[src/rtl/shift_rotate_pkg.sv]
// Shared types for the sequential shift/rotate unit.
package shift_rotate_pkg;

  // Step operation; encoding matches the MODE input.
  typedef enum logic [1:0] {
    ROT = 2'b00,
    LSH = 2'b01,
    ASH = 2'b10,
    RCC = 2'b11
  } mode_t;

  // Controller states.
  typedef enum logic [1:0] {
    IDLE  = 2'b00,
    SHIFT = 2'b01,
    DONE  = 2'b10
  } state_t;

  // Direction encoding of DIR.
  localparam logic DirLeft  = 1'b0;
  localparam logic DirRight = 1'b1;

endpackage

[src/rtl/shift_step.sv]
// One-step shift/rotate unit: computes the next working value and carry
// for a single left or right step in any of the four modes.
module shift_step
  import shift_rotate_pkg::*;
#(
  parameter int unsigned N = 8
) (
  input  logic [N-1:0] i_y,
  input  logic         i_c,
  input  logic         i_dir,
  input  logic [1:0]   i_mode,
  output logic [N-1:0] o_y,
  output logic         o_c
);

  logic w_fill;

  // Select the bit shifted in, then assemble the stepped word and carry-out.
  always_comb begin
    w_fill = 1'b0;
    o_y    = i_y;
    o_c    = i_c;
    if (i_dir == DirRight) begin
      unique case (mode_t'(i_mode))
        ROT:     w_fill = i_y[0];
        LSH:     w_fill = 1'b0;
        ASH:     w_fill = i_y[N-1];
        RCC:     w_fill = i_c;
        default: w_fill = 1'b0;
      endcase
      o_y = {w_fill, i_y[N-1:1]};
      o_c = i_y[0];
    end else begin
      unique case (mode_t'(i_mode))
        ROT:     w_fill = i_y[N-1];
        LSH:     w_fill = 1'b0;
        ASH:     w_fill = 1'b0;  // arithmetic left is the same as logical left
        RCC:     w_fill = i_c;
        default: w_fill = 1'b0;
      endcase
      o_y = {i_y[N-2:0], w_fill};
      o_c = i_y[N-1];
    end
  end

endmodule

[src/rtl/shift_rotate_seq.sv]
// Sequential shift/rotate unit: loads an N-bit operand and applies up to N
// single-bit steps, one per clock, framed by a START/BUSY/DONE handshake.
module shift_rotate_seq
  import shift_rotate_pkg::*;
#(
  parameter int unsigned N = 8,
  localparam int unsigned AW = $clog2(N) + 1
) (
  input  logic          i_clk,
  input  logic          i_reset,
  input  logic          i_start,
  input  logic [N-1:0]  i_x,
  input  logic          i_dir,
  input  logic [1:0]    i_mode,
  input  logic [AW-1:0] i_amt,
  input  logic          i_cin,
  output logic [N-1:0]  o_y,
  output logic          o_c,
  output logic          o_busy,
  output logic          o_done
);

  state_t        r_state;
  logic [N-1:0]  r_y;
  logic          r_c;
  logic          r_dir;
  mode_t         r_mode;
  logic [AW-1:0] r_cnt;

  logic [AW-1:0] w_amt_sat;
  logic [N-1:0]  w_step_y;
  logic          w_step_c;
  logic          w_accept;

  // Amounts beyond N are clamped so RCC can never wrap the N+1 bit ring.
  assign w_amt_sat = (i_amt > AW'(N)) ? AW'(N) : i_amt;
  assign w_accept  = i_start && (r_state != SHIFT);

  shift_step #(
    .N (N)
  ) u_step (
    .i_y    (r_y),
    .i_c    (r_c),
    .i_dir  (r_dir),
    .i_mode (r_mode),
    .o_y    (w_step_y),
    .o_c    (w_step_c)
  );

  // Controller, step counter and working registers.
  always_ff @(posedge i_clk) begin
    if (i_reset) begin
      r_state <= IDLE;
      r_y     <= '0;
      r_c     <= 1'b0;
      r_dir   <= 1'b0;
      r_mode  <= ROT;
      r_cnt   <= '0;
    end else begin
      unique case (r_state)
        IDLE, DONE: begin
          if (w_accept) begin
            r_y     <= i_x;
            r_c     <= (mode_t'(i_mode) == RCC) ? i_cin : 1'b0;
            r_dir   <= i_dir;
            r_mode  <= mode_t'(i_mode);
            r_cnt   <= w_amt_sat;
            r_state <= (w_amt_sat != '0) ? SHIFT : DONE;
          end else begin
            r_state <= IDLE;
          end
        end
        SHIFT: begin
          r_y   <= w_step_y;
          r_c   <= w_step_c;
          r_cnt <= r_cnt - 1'b1;
          if (r_cnt == AW'(1)) begin
            r_state <= DONE;
          end
        end
        default: r_state <= IDLE;
      endcase
    end
  end

  assign o_y    = r_y;
  assign o_c    = r_c;
  assign o_busy = (r_state == SHIFT);
  assign o_done = (r_state == DONE);

endmodule

[config.mk]
export PLATFORM = asap7
export DESIGN_NAME = shift_rotate_seq
export DESIGN_NICKNAME = d
export VERILOG_FILES = /design/src/rtl/shift_rotate_pkg.sv /design/src/rtl/shift_step.sv /design/src/rtl/shift_rotate_seq.sv
export SDC_FILE = /design/constraint.sdc
export NUM_CORES = 1
export LEC_CHECK = 0
export ABC_AREA = 0
export BUFFER_PORTS_ARGS = -buffer_cell BUFx4_ASAP7_75t_R
export CORE_UTILIZATION = 40
export CORNER = TC
export DETAILED_ROUTE_END_ITERATION = 10
export GPL_ROUTABILITY_DRIVEN = 1
export SLEW_MARGIN = 5
export SYNTH_ARGS = -nofsm -noshare
export SYNTH_HDL_FRONTEND = slang
export SYNTH_SLANG_ARGS = --single-unit
[constraint.sdc]
# times in ps, capacitances in fF
create_clock -name i_clk -period 370 [get_ports i_clk]
set_input_delay 55.5 -clock i_clk [delete_from_list [all_inputs] [get_ports i_clk]]
set_output_delay 55.5 -clock i_clk [all_outputs]
set_load 2 [all_outputs]
; Word-level counts from Yosys, hierarchy flattened
; Index checks and enable logic that the tools add are counted.
[op_classes]
n_lt_le_gt_ge = 1
reduce_logical = 10
add_sub_neg = 1
n_mux = 16
n_eq_ne = 11
[op_table]
columns = operator, count
row1 = $mux W8, 2
row2 = $pmux W8 S2, 1
row3 = $eq A2 B2 Y1 const B, 4
row4 = $mux W4, 2
row5 = $pmux W4 S2, 1
row6 = $mux W2, 3
row7 = $pmux W1 S3, 2
row8 = $eq A2 B1 Y1 const B, 2
row9 = $eq A4 B1 Y1 const B, 1
row10 = $gt A4 B4 Y1 const B, 1
row11 = $logic_not A2 Y1, 2
row12 = $ne A2 B1 Y1 const B, 2
row13 = $pmux W2 S2, 1
row14 = $reduce_and A2 Y1, 2
row15 = $reduce_bool A4 Y1, 1
row16 = $reduce_or A2 Y1, 2
row17 = $sub A4 B1 Y4 const B, 1
row18 = $mux W1, 3
row19 = $ne A3 B3 Y1 const B, 1
row20 = $reduce_and A3 Y1, 1
row21 = $ne A2 B2 Y1 const B, 1
row22 = $pmux W1 S2, 1
row23 = $reduce_bool A2 Y1, 1
row24 = $logic_and A1 B1 Y1, 1
[word_totals]
wordCells = 46
in_bits = 19
out_inout_bits = 11
reg_bits = 18

; Logic depth before layout (Yosys ltp)
; Gate-level depths: netlist of the first run.
[logic_depth]
depth_word = 6
mapped_depth = 7
depth_no_buf = 5

; Modules after synthesis
; A second synthesis of the first run with hierarchy kept.
[unflattened]
hier_cells = 141
hier_area_um2 = 16.373
[by_module_without_submodules]
columns = mod, area_each_um2, cells_per_inst, n_inst, seq_area_each_um2
row1 = shift_rotate_seq, 13.968, 115, 1, 5.249
row2 = shift_step, 2.406, 26, 1, 0.000

; Worst setup path after synthesis of the first run
; Ideal clock, no wire load.
[synth_timing]
kind = reg2reg
from = register r_state[0]
to = register r_y[7], in the netlist o_y[7]
t_arrival_ps = 191.6
slack_ps = 157.1
path_buffers = 2
stages_incl_launch_ff = 7
period_less_slack_ps = 212.9
setup_ps = 21.3
required_ps = 348.7
cell_sequence = DFFHQNx1 BUFx6f AND2x4 AO21x1 BUFx6f OA211x2 AOI211x1
[synth_via]
elab_chain_len = 4
elab_cells_between_ends = 11
classes_between = 5 x eq/ne / 1 x mux / 5 x reduce/logical
[synth_rtl]
columns = item, line_no
row1 = start: declaration, shift_rotate_seq.sv:23  ; state_t r_state;
row2 = start signal: assignment, shift_rotate_seq.sv:68  ; r_state <= (w_amt_sat != '0) ? SHIFT : DONE;
row3 = $eq A2 B2 Y1 (tied with other cells), shift_rotate_seq.sv:60  ; unique case (r_state)
row4 = $reduce_or A2 Y1 / $logic_and A1 B1 Y1 (equally long branches), "shift_rotate_seq.sv:60, shift_rotate_seq.sv:37"
row5 = $ne A2 B2 Y1 (no source line) / $reduce_bool A2 Y1 (equally long branches), n/a
row6 = $reduce_and A3 Y1 (no source line), n/a
row7 = end signal: assignment, shift_rotate_seq.sv:63  ; r_y <= i_x;
row8 = end signal: assignment, shift_rotate_seq.sv:74  ; r_y <= w_step_y;
row9 = end: declaration, shift_rotate_seq.sv:24  ; logic [N-1:0] r_y;
; Parallel ways exist; a longest one is shown, timed or not.
; A chain may end at the register's enable or synchronous reset.

; Final worst setup path of the first run
[layout_timing]
from = register r_state[0]
to = output port o_busy
[layout_via]
elab_chain_len = 1
[layout_rtl]
columns = item, line_no
row1 = $eq A2 B1 Y1, shift_rotate_seq.sv:88  ; assign o_busy = (r_state == SHIFT);
row2 = end: declaration, shift_rotate_seq.sv:19  ; output logic o_busy,
; No other way between the ends.

==> run metrics, run 1 <==
FF-to-FF Start=r_state[0]; area share of fa/ha/maj cells after synthesis=0%; Die X=8.265 um; Synth area leader=DFFHQNx1; Worst Setup SP=r_state[0]; flops & latches, synth=18; CTS root buf=BUFx2; fin crit share=81.84%; Max Cap Violations=0; Die Span Y=8.265 um; Die Area=68.31 um2; Placed Area=19.36 um2; PwrDens=7930 nW/um2; Worst-Skew Late Latency=45 ps; final total power=0.1553 mW; total iterations of the first detailed-routing run=3; leakage power=16.81 nW; CP Capture Point=o_busy; postcts setup bufs=0; CTS Buf Count=3; Port-buffer cells=29; DR WL M3=137 um; fin util=53.08%; Max Clock Skew=3.432 ps; Post-CTS Resized=0; number of global-route vias before repair=1200; Final nets=178; Synth Flop Type=DFFHQNx1; Final Instance Area=19.58 um2; I/O Pins=30; crit-path cells=INVx3, NAND2x1, INVx1, BUFx4; DRC viols=0; Compound-Gate Fraction of Synth Area=34.35%; hold path start=i_reset; FF+latch area=5.249 um2; RR Endpoint=o_y[7]; pin count of the biggest net entering global routing=20; Post-Syn Nets=150; Crit path largest cell delay=90 ps; Core ar.=36.89 um2; DP HPWL=244.3 um; post-synth top area share=33.43%; Final Hold Fails=0; filler cell count=211; crit path kind=flop to output port; slowest CP cell=DFFHQNx1; setup violators final=0; initial DRC count=39; top cells by area, synth=DFFHQNx1, OA211x2, NAND2x1, OA21x2, INVx1; Core Rows=22; CP required=315 ps; Post-Syn Area per Cell=0.1199 um2; Initial Util=42.57%; sequential share of the synthesized area=33.43%; GPL Wtd Cong=0.5004; asr flop ratio synth=0%; reg2reg setup slack=114 ps; CTS clock-pin slew for the worst setup and hold paths=31 ps; Tmin final=302.8 ps; Startpoint Class=flop; Mapped Cells=131; Mapped Area=15.70 um2; share of layout cells above drive strength 1=49.04%; Max Clk Rate=3302 MHz; vias post-DR=1223; Routed Antenna Nets=0; wirelength, routed=315 um; wire length on M2=133 um; status=finished, final reports clean; M4 routed WL=23 um; WL/cell=1.567 um; first-pass GRT wire length=526 um; XOR/XNOR Fraction of Synth Area=0%; Slew HR=66.22%; largest family of logic cells by synthesized area=compound AO/OA/AOI/OAI gates; setup tns final=0 ps; Layout area overhead=24.70%; Max rail drop VDD=0.001990 V; number of diodes=0; most frequent cell after synthesis=INVx1; worst hold path type=input pin to flop; GRT Util Overall=6.099%; crit path capture type=output port; RSZ-0062 raised after global routing=no; Via density=6.085; hold_buf cts=0; Max FO, Critical Path=12; synth unique cells=24; Commonest cells post-synth=INVx1, OA211x2, DFFHQNx1; clk buf depth=2; CTS tree=done; CP arrival=247 ps; Ys Warns=1; worst reg2reg path depth=4; clock sinks=18; grt total ovfl=0; multi-input logic area=8.792 um2; actual slew at the worst max-slew pin=108.1 ps; Final Max Tran Viols=0; simple-gate share of the synthesized area=21.63%; H-Tree Level Count=1
worst max-delay path, delay by kind of cell (launching register included):
kind          cells  cell delay, ps
buf+inv           3              90
flops             1              90
simple gates      1              18
worst min-delay path by stage:
stage / to / slack, ps / cells past startpoint
finish: o_y[7] / 23 / 2
global route: o_y[7] / 20 / 2
CTS: o_y[7] / 21 / 2
detailed placement: o_y[7] / 76 / 2
global placement: o_y[7] / 76 / 2
floorplan: o_y[7] / 51 / 1
registers in the layout (all words and copies together), names as in the netlist:
| register | flops |
|---|---|
| o_y | 8 |
| r_cnt | 4 |
| r_mode | 2 |
| r_state | 2 |
| o_c | 1 |
| r_dir | 1 |
layout make-up:
class                      count  area share, %
multi-input combinational     84          44.90
sequential                    18          26.81
timing repair buffer          30          15.56
tap                           44          6.553
inverter                      22          5.063
clock buffer                   3          1.117
kinds of logic (layout without fill, tap and decap cells):
group / after synthesis / after routing
AOI/OAI and AO/OA: 47 / 47
and+or+nand+nor: 37 / 37
buffers and inverters: 29 / 55
DFF: 18 / 18
through the flow:
stage               cells  hold slack, ps  setup slack (ps)
detailed placement    198           75.64             113.5
CTS                   201           21.22             67.87
global route          201           20.18             57.32
global placement      198           75.73             119.8
finish                201           22.60             67.20
floorplan             131           51.19             157.1
cells in the final DEF (no fill, tap or decap), types with 2 or more instances in the layout:
cell	instances
AND2x2	5
AND3x1	2
AO21x1	3
AO32x1	4
AOI21x1	4
BUFx2	3
BUFx4	29
DFFHQNx1	18
INVx1	21
NAND2x1	15
OA211x2	19
OA21x2	12
OA22x2	2
OR2x2	3
OR3x1	6
OR4x1	3
power by group:
| part | internal, mW | switching [mW] |
|---|---|---|
| registers | 0.0661 | 0.00835 |
| clock network | 0.00849 | 0.0174 |
| logic | 0.0317 | 0.0231 |
| total | 0.106 | 0.0489 |
metal layers:
metal | up-vias | share of wire (%) | GRT usage [%]
M3 | 63 | 43 | 10.88
M6 | 0 | 0 | 0
M7 | - | 0 | 0
M2 | 626 | 42 | 13.82
M4 | 24 | 7.3 | 1.966
M1 | 510 | - | -
M5 | 0 | 6.3 | 3.351
(Power assumes the default switching activity.)
==> run 2, diff against run 1 <==
Clock period 370 ps to 317 ps, I/O delays scaled along.
==> run 2 against run 1 <==
Effect of this change:
- core utilization is the same
- non-clock buffer count is the same
- clock skew shrank 0.35 ps
- combinational power grew 17%
- register-to-register slack lost 54 ps
- worst setup slack lost 41 ps
- clock power grew 16%
- final area is the same
- worst hold slack lost 7.7 ps
- power grew 17%
- global-route usage grew 0.095 points
- sequential share of layout area is the same
- critical endpoint unchanged
==> run metrics, run 2 (synthesis results as in run 1) <==
Crit path largest cell delay=90 ps; share of layout cells above drive strength 1=49.04%; Via density=6.269; Core ar.=36.89 um2; Final Hold Fails=0; Max FO, Critical Path=12; status=finished, final reports clean; crit path kind=flop to output port; M2 Resource Use GR=13.85%; CTS tree=done; Die Area=68.31 um2; clk buf depth=2; worst hold stages=2; Final Max Tran Viols=0; pin count of the biggest net entering global routing=20; initial DRC count=23; commonest cells after routing, fill and taps aside=BUFx4, INVx1, OA211x2; CTS clock-pin slew for the worst setup and hold paths=30 ps; busiest layer in global routing=M2; Final nets=178; setup violators final=0; CP required=269 ps; Initial Util=42.57%; WL/cell=1.587 um; clock sinks=18; CP arrival=243 ps; max reg flops=8; CTS Buf Count=3; GR Layer Usage M4=2.396%; Layout area overhead=24.70%; RR Endpoint=o_y[7]; worst hold path endpoint=o_y[7]; GPL Wtd Cong=0.4986; Startpoint Class=flop; wirelength, routed=319 um; Top delay family on crit path=flip-flops; reg2reg setup slack=60 ps; Slew HR=65.27%; actual slew at the worst max-slew pin=111.2 ps; filler cell count=209; Die Span Y=8.265 um; DP HPWL=243.3 um; slowest CP cell=DFFHQNx1; Tmin final=290.7 ps; crit path capture type=output port; Max Clk Rate=3440 MHz; FF+latch area=5.249 um2; RSZ-0062 raised after global routing=no; most common cell after layout, fill and taps aside=BUFx4; GR Util M3=11.39%; setup tns final=0 ps; worst hold path type=input pin to flop; Worst-Skew Late Latency=44 ps; vias post-DR=1260; fin crit share=91.71%; number of global-route vias before repair=1228; Post-CTS Resized=0; FF-to-FF Start=r_state[0]; Port-buffer cells=29; Max Clock Skew=3.085 ps; Die X=8.265 um; H-Tree Level Count=1; postcts setup bufs=0; I/O Pins=30; number of diodes=0; Max Cap Violations=0; dpl cells=198; hold path start=i_reset; PwrDens=9244 nW/um2; hold_buf cts=0; multi-input logic area=8.792 um2; Max rail drop VDD=0.002946 V; CTS root buf=BUFx2; Routed Antenna Nets=0; worst reg2reg path depth=4; grt total ovfl=0; total iterations of the first detailed-routing run=2; crit-path cells=INVx3, NAND2x1, INVx1, BUFx4; GRT Util Overall=6.194%; Core Rows=22; leakage power=16.81 nW; non-filler cells in the finished layout=201; DRC viols=0; first-pass GRT wire length=533 um; Critical Path Stages=4; Buf/Inv on CP=3
[run 2: cell counts in the layout (fill, tap and decap cells not counted)]
Identical to the previous run, type by type.
[run 2: layer usage]
metal / vias up / wire [um]
M1: 510 / -
M2: 654 / 128
M3: 76 / 144
M4: 20 / 26
M5: 0 / 20
M6: 0 / 0
M7: - / 0
[run 2: worst register-to-register path: stages (launching register included)]
cell      delay, ps
DFFHQNx1         87
AND2x4           42
AO21x1           47
OA211x2          54
AOI211x1         15
[run 2: how the worst max path moves through the flow]
| stage | end | start | slack (ps) |
|---|---|---|---|
| global placement | o_y[7] | r_state[0] | 65 |
| finish | o_busy | r_state[0] | 26 |
| CTS | o_busy | r_state[0] | 24 |
| detailed placement | o_y[7] | r_state[0] | 62 |
| global route | o_busy | r_state[0] | 13 |
| floorplan | o_y[7] | r_state[0] | 104 |
[run 2: stage by stage]
stage / worst slack (ps) / utilization (%) / total power [mW] / cell area, um2 / hold WS, ps
floorplan: 104.1 / - / 0.1379 / 15.70 / 43.24
global route: 12.98 / 53.08 / 0.1874 / 19.58 / 11.39
detailed placement: 61.51 / 52.49 / 0.1542 / 19.36 / 67.81
finish: 26.28 / 53.08 / 0.1810 / 19.58 / 14.95
global placement: 65.21 / 52.49 / 0.1541 / 19.36 / 67.60
CTS: 23.88 / 53.08 / 0.1822 / 19.58 / 13.41
[run 2: where the power goes]
part	switching [mW]	internal (mW)	leakage (nW)	total [mW]
sequential	0.00976	0.0772	4.06	0.0870
clock	0.0200	0.00991	0.205	0.0300
combinational	0.0270	0.0370	12.5	0.0641
total	0.0568	0.124	16.8	0.181
[run 2: area by class of cell]
class,count,area share [%]
Clock buffer,3,1.117
Inverter,22,5.063
Multi-Input combinational cell,84,44.90
Sequential cell,18,26.81
Tap cell,44,6.553
Timing Repair Buffer,30,15.56
==> run 3, diff against run 2 <==
Settings changed: ABC_AREA 0 to 1, CORE_UTILIZATION 40 to 54, PLACE_DENSITY from default to 0.8.
==> run 3 against run 2 <==
Effect of this change:
- count of clock-buffer cells in the layout grew 1
- final area grew 10%
- sequential power shrank 2%
- largest cell class unchanged
==> run metrics, run 3 <==
Critical Path Stages=3; clock sinks=18; Crit path largest cell delay=63 ps; Die Area=59.60 um2; fin util=70.33%; Slew HR=68.29%; Max rail drop VDD=0.004861 V; top cells by area, synth=DFFHQNx1, OA21x2, AO21x1, AND2x2, AOI211x1; Post-Syn Area per Cell=0.1186 um2; Post-Syn Nets=168; flops & latches, synth=18; GRT Util Overall=7.432%; Worst-Skew Late Latency=47 ps; Synth area leader=DFFHQNx1; postcts setup bufs=0; CP required=269 ps; Synth Flop Type=DFFHQNx1; worst hold path type=input pin to flop; Mapped Area=17.67 um2; Top delay family on crit path=buffers and inverters; Max Clock Skew=3.538 ps; Port-buffer cells=29; commonest cells after routing, fill and taps aside=BUFx4, INVx1, OA21x2, DFFHQNx1, AO21x1; Die Span Y=7.720 um; DR WL M3=159 um; max reg flops=8; first-pass GRT wire length=568 um; Die X=7.720 um; asr flop ratio synth=0%; post-synth top area share=29.70%; RR Endpoint=o_y[7]; wirelength, routed=335 um; Core Rows=20; initial DRC count=45; worst reg2reg path depth=5; pin count of the biggest net entering global routing=22; setup tns final=0 ps; DP HPWL=269.5 um; Max Clk Rate=3921 MHz; setup violators final=0; crit path capture type=output port; Initial Util=57.71%; Commonest cells post-synth=DFFHQNx1, INVx1, OA21x2; M4 routed WL=37 um; Max Cap Violations=0; Worst Setup SP=r_state[0]; grt total ovfl=0; Via density=6.120; status=finished, final reports clean; Mapped Cells=149; vias post-DR=1322; DRC viols=0; actual slew at the worst max-slew pin=101.5 ps; I/O Pins=30; Ys Warns=1; Core ar.=30.62 um2; wire length on M2=126 um; leakage power=17.53 nW; H-Tree Level Count=1; clk buf depth=2; Max FO, Critical Path=7; most common cell after layout, fill and taps aside=BUFx4; crit-path cells=BUFx3, NOR2x2, BUFx4; CTS Buf Count=3; Routed Antenna Nets=0; CTS root buf=BUFx2; Final Hold Fails=0; reg2reg setup slack=76 ps; Placed Area=21.20 um2; hold_buf cts=0; total iterations of the first detailed-routing run=3; non-filler cells in the finished layout=216; PwrDens=9568 nW/um2; Final nets=196; number of global-route vias before repair=1284; Final Instance Area=21.53 um2; Tmin final=255.0 ps; Startpoint Class=flop; synth unique cells=22; CP Capture Point=o_busy; RSZ-0062 raised after global routing=no; Post-CTS Resized=0; share of layout cells above drive strength 1=40.91%; fin crit share=80.45%; dpl cells=212; Layout area overhead=21.86%; sequential share of the synthesized area=29.70%; Buf/Inv on CP=2; CP arrival=207 ps; FF-to-FF Start=r_state[1]; GPL Wtd Cong=0.4829; number of diodes=0; slowest CP cell=DFFHQNx1; CTS clock-pin slew for the worst setup and hold paths=33 ps; WL/cell=1.551 um; CTS tree=done; crit path kind=flop to output port; Final Max Tran Viols=0
-- run 3: kinds of logic (layout without fill, tap and decap cells) --
group | Yosys count | after routing | share of synthesized area [%]
simple gates | 47 | 47 | 25.50
compound gates | 57 | 57 | 35.81
buf+inv | 27 | 54 | 8.993
flops | 18 | 18 | 29.70
-- run 3: worst min-delay path by stage --
stage	start	end	slack, ps	depth (start not counted)
after floorplan	i_amt[3]	r_cnt[0]	60	2
after global placement	r_cnt[2]	r_cnt[2]	65	2
after detailed placement	r_cnt[2]	r_cnt[2]	66	2
after CTS	i_reset	r_cnt[0]	20	2
after global routing	i_reset	r_cnt[0]	16	2
final	i_reset	o_y[0]	20	2
-- run 3: routing by layer --
metal	vias to the layer above	share of wire, %	GRT usage [%]
M7	-	0	0
M2	674	38	16.75
M3	86	47	14.27
M1	545	-	-
M5	0	3.6	2.575
M6	0	0	0
M4	17	11	2.873
-- run 3: report_power, final --
part	leakage, nW	internal (mW)	switching (mW)	total [mW]
Combinational	13.1	0.0406	0.0423	0.0829
Clock	0.341	0.0155	0.0224	0.0380
Sequential	4.07	0.0780	0.00720	0.0852
-- run 3: layout make-up --
| cell class | count | area [um2] |
|---|---|---|
| Clock buffer | 4 | 0.3353 |
| Fill cell | 196 | 9.083 |
| Inverter | 20 | 0.9040 |
| Multi-Input combinational cell | 104 | 10.83 |
| Sequential cell | 18 | 5.249 |
| Tap cell | 40 | 1.166 |
| Timing Repair Buffer | 30 | 3.047 |
-- run 3: per-stage QoR --
step / total power, mW / setup WS [ps] / hold WS, ps
final: 0.2060 / 61.97 / 20.40
after global routing: 0.2134 / 54.16 / 16.36
after CTS: 0.2070 / 61.36 / 19.67
after detailed placement: 0.1713 / 76.32 / 66.38
after global placement: 0.1702 / 81.66 / 65.49
after floorplan: 0.1534 / 110.8 / 60.22
-- run 3: worst register-to-register path: cells and delay by family, from the launching register on --
kind | cells | stage delay (ps)
flops | 1 | 74
simple gates | 5 | 157
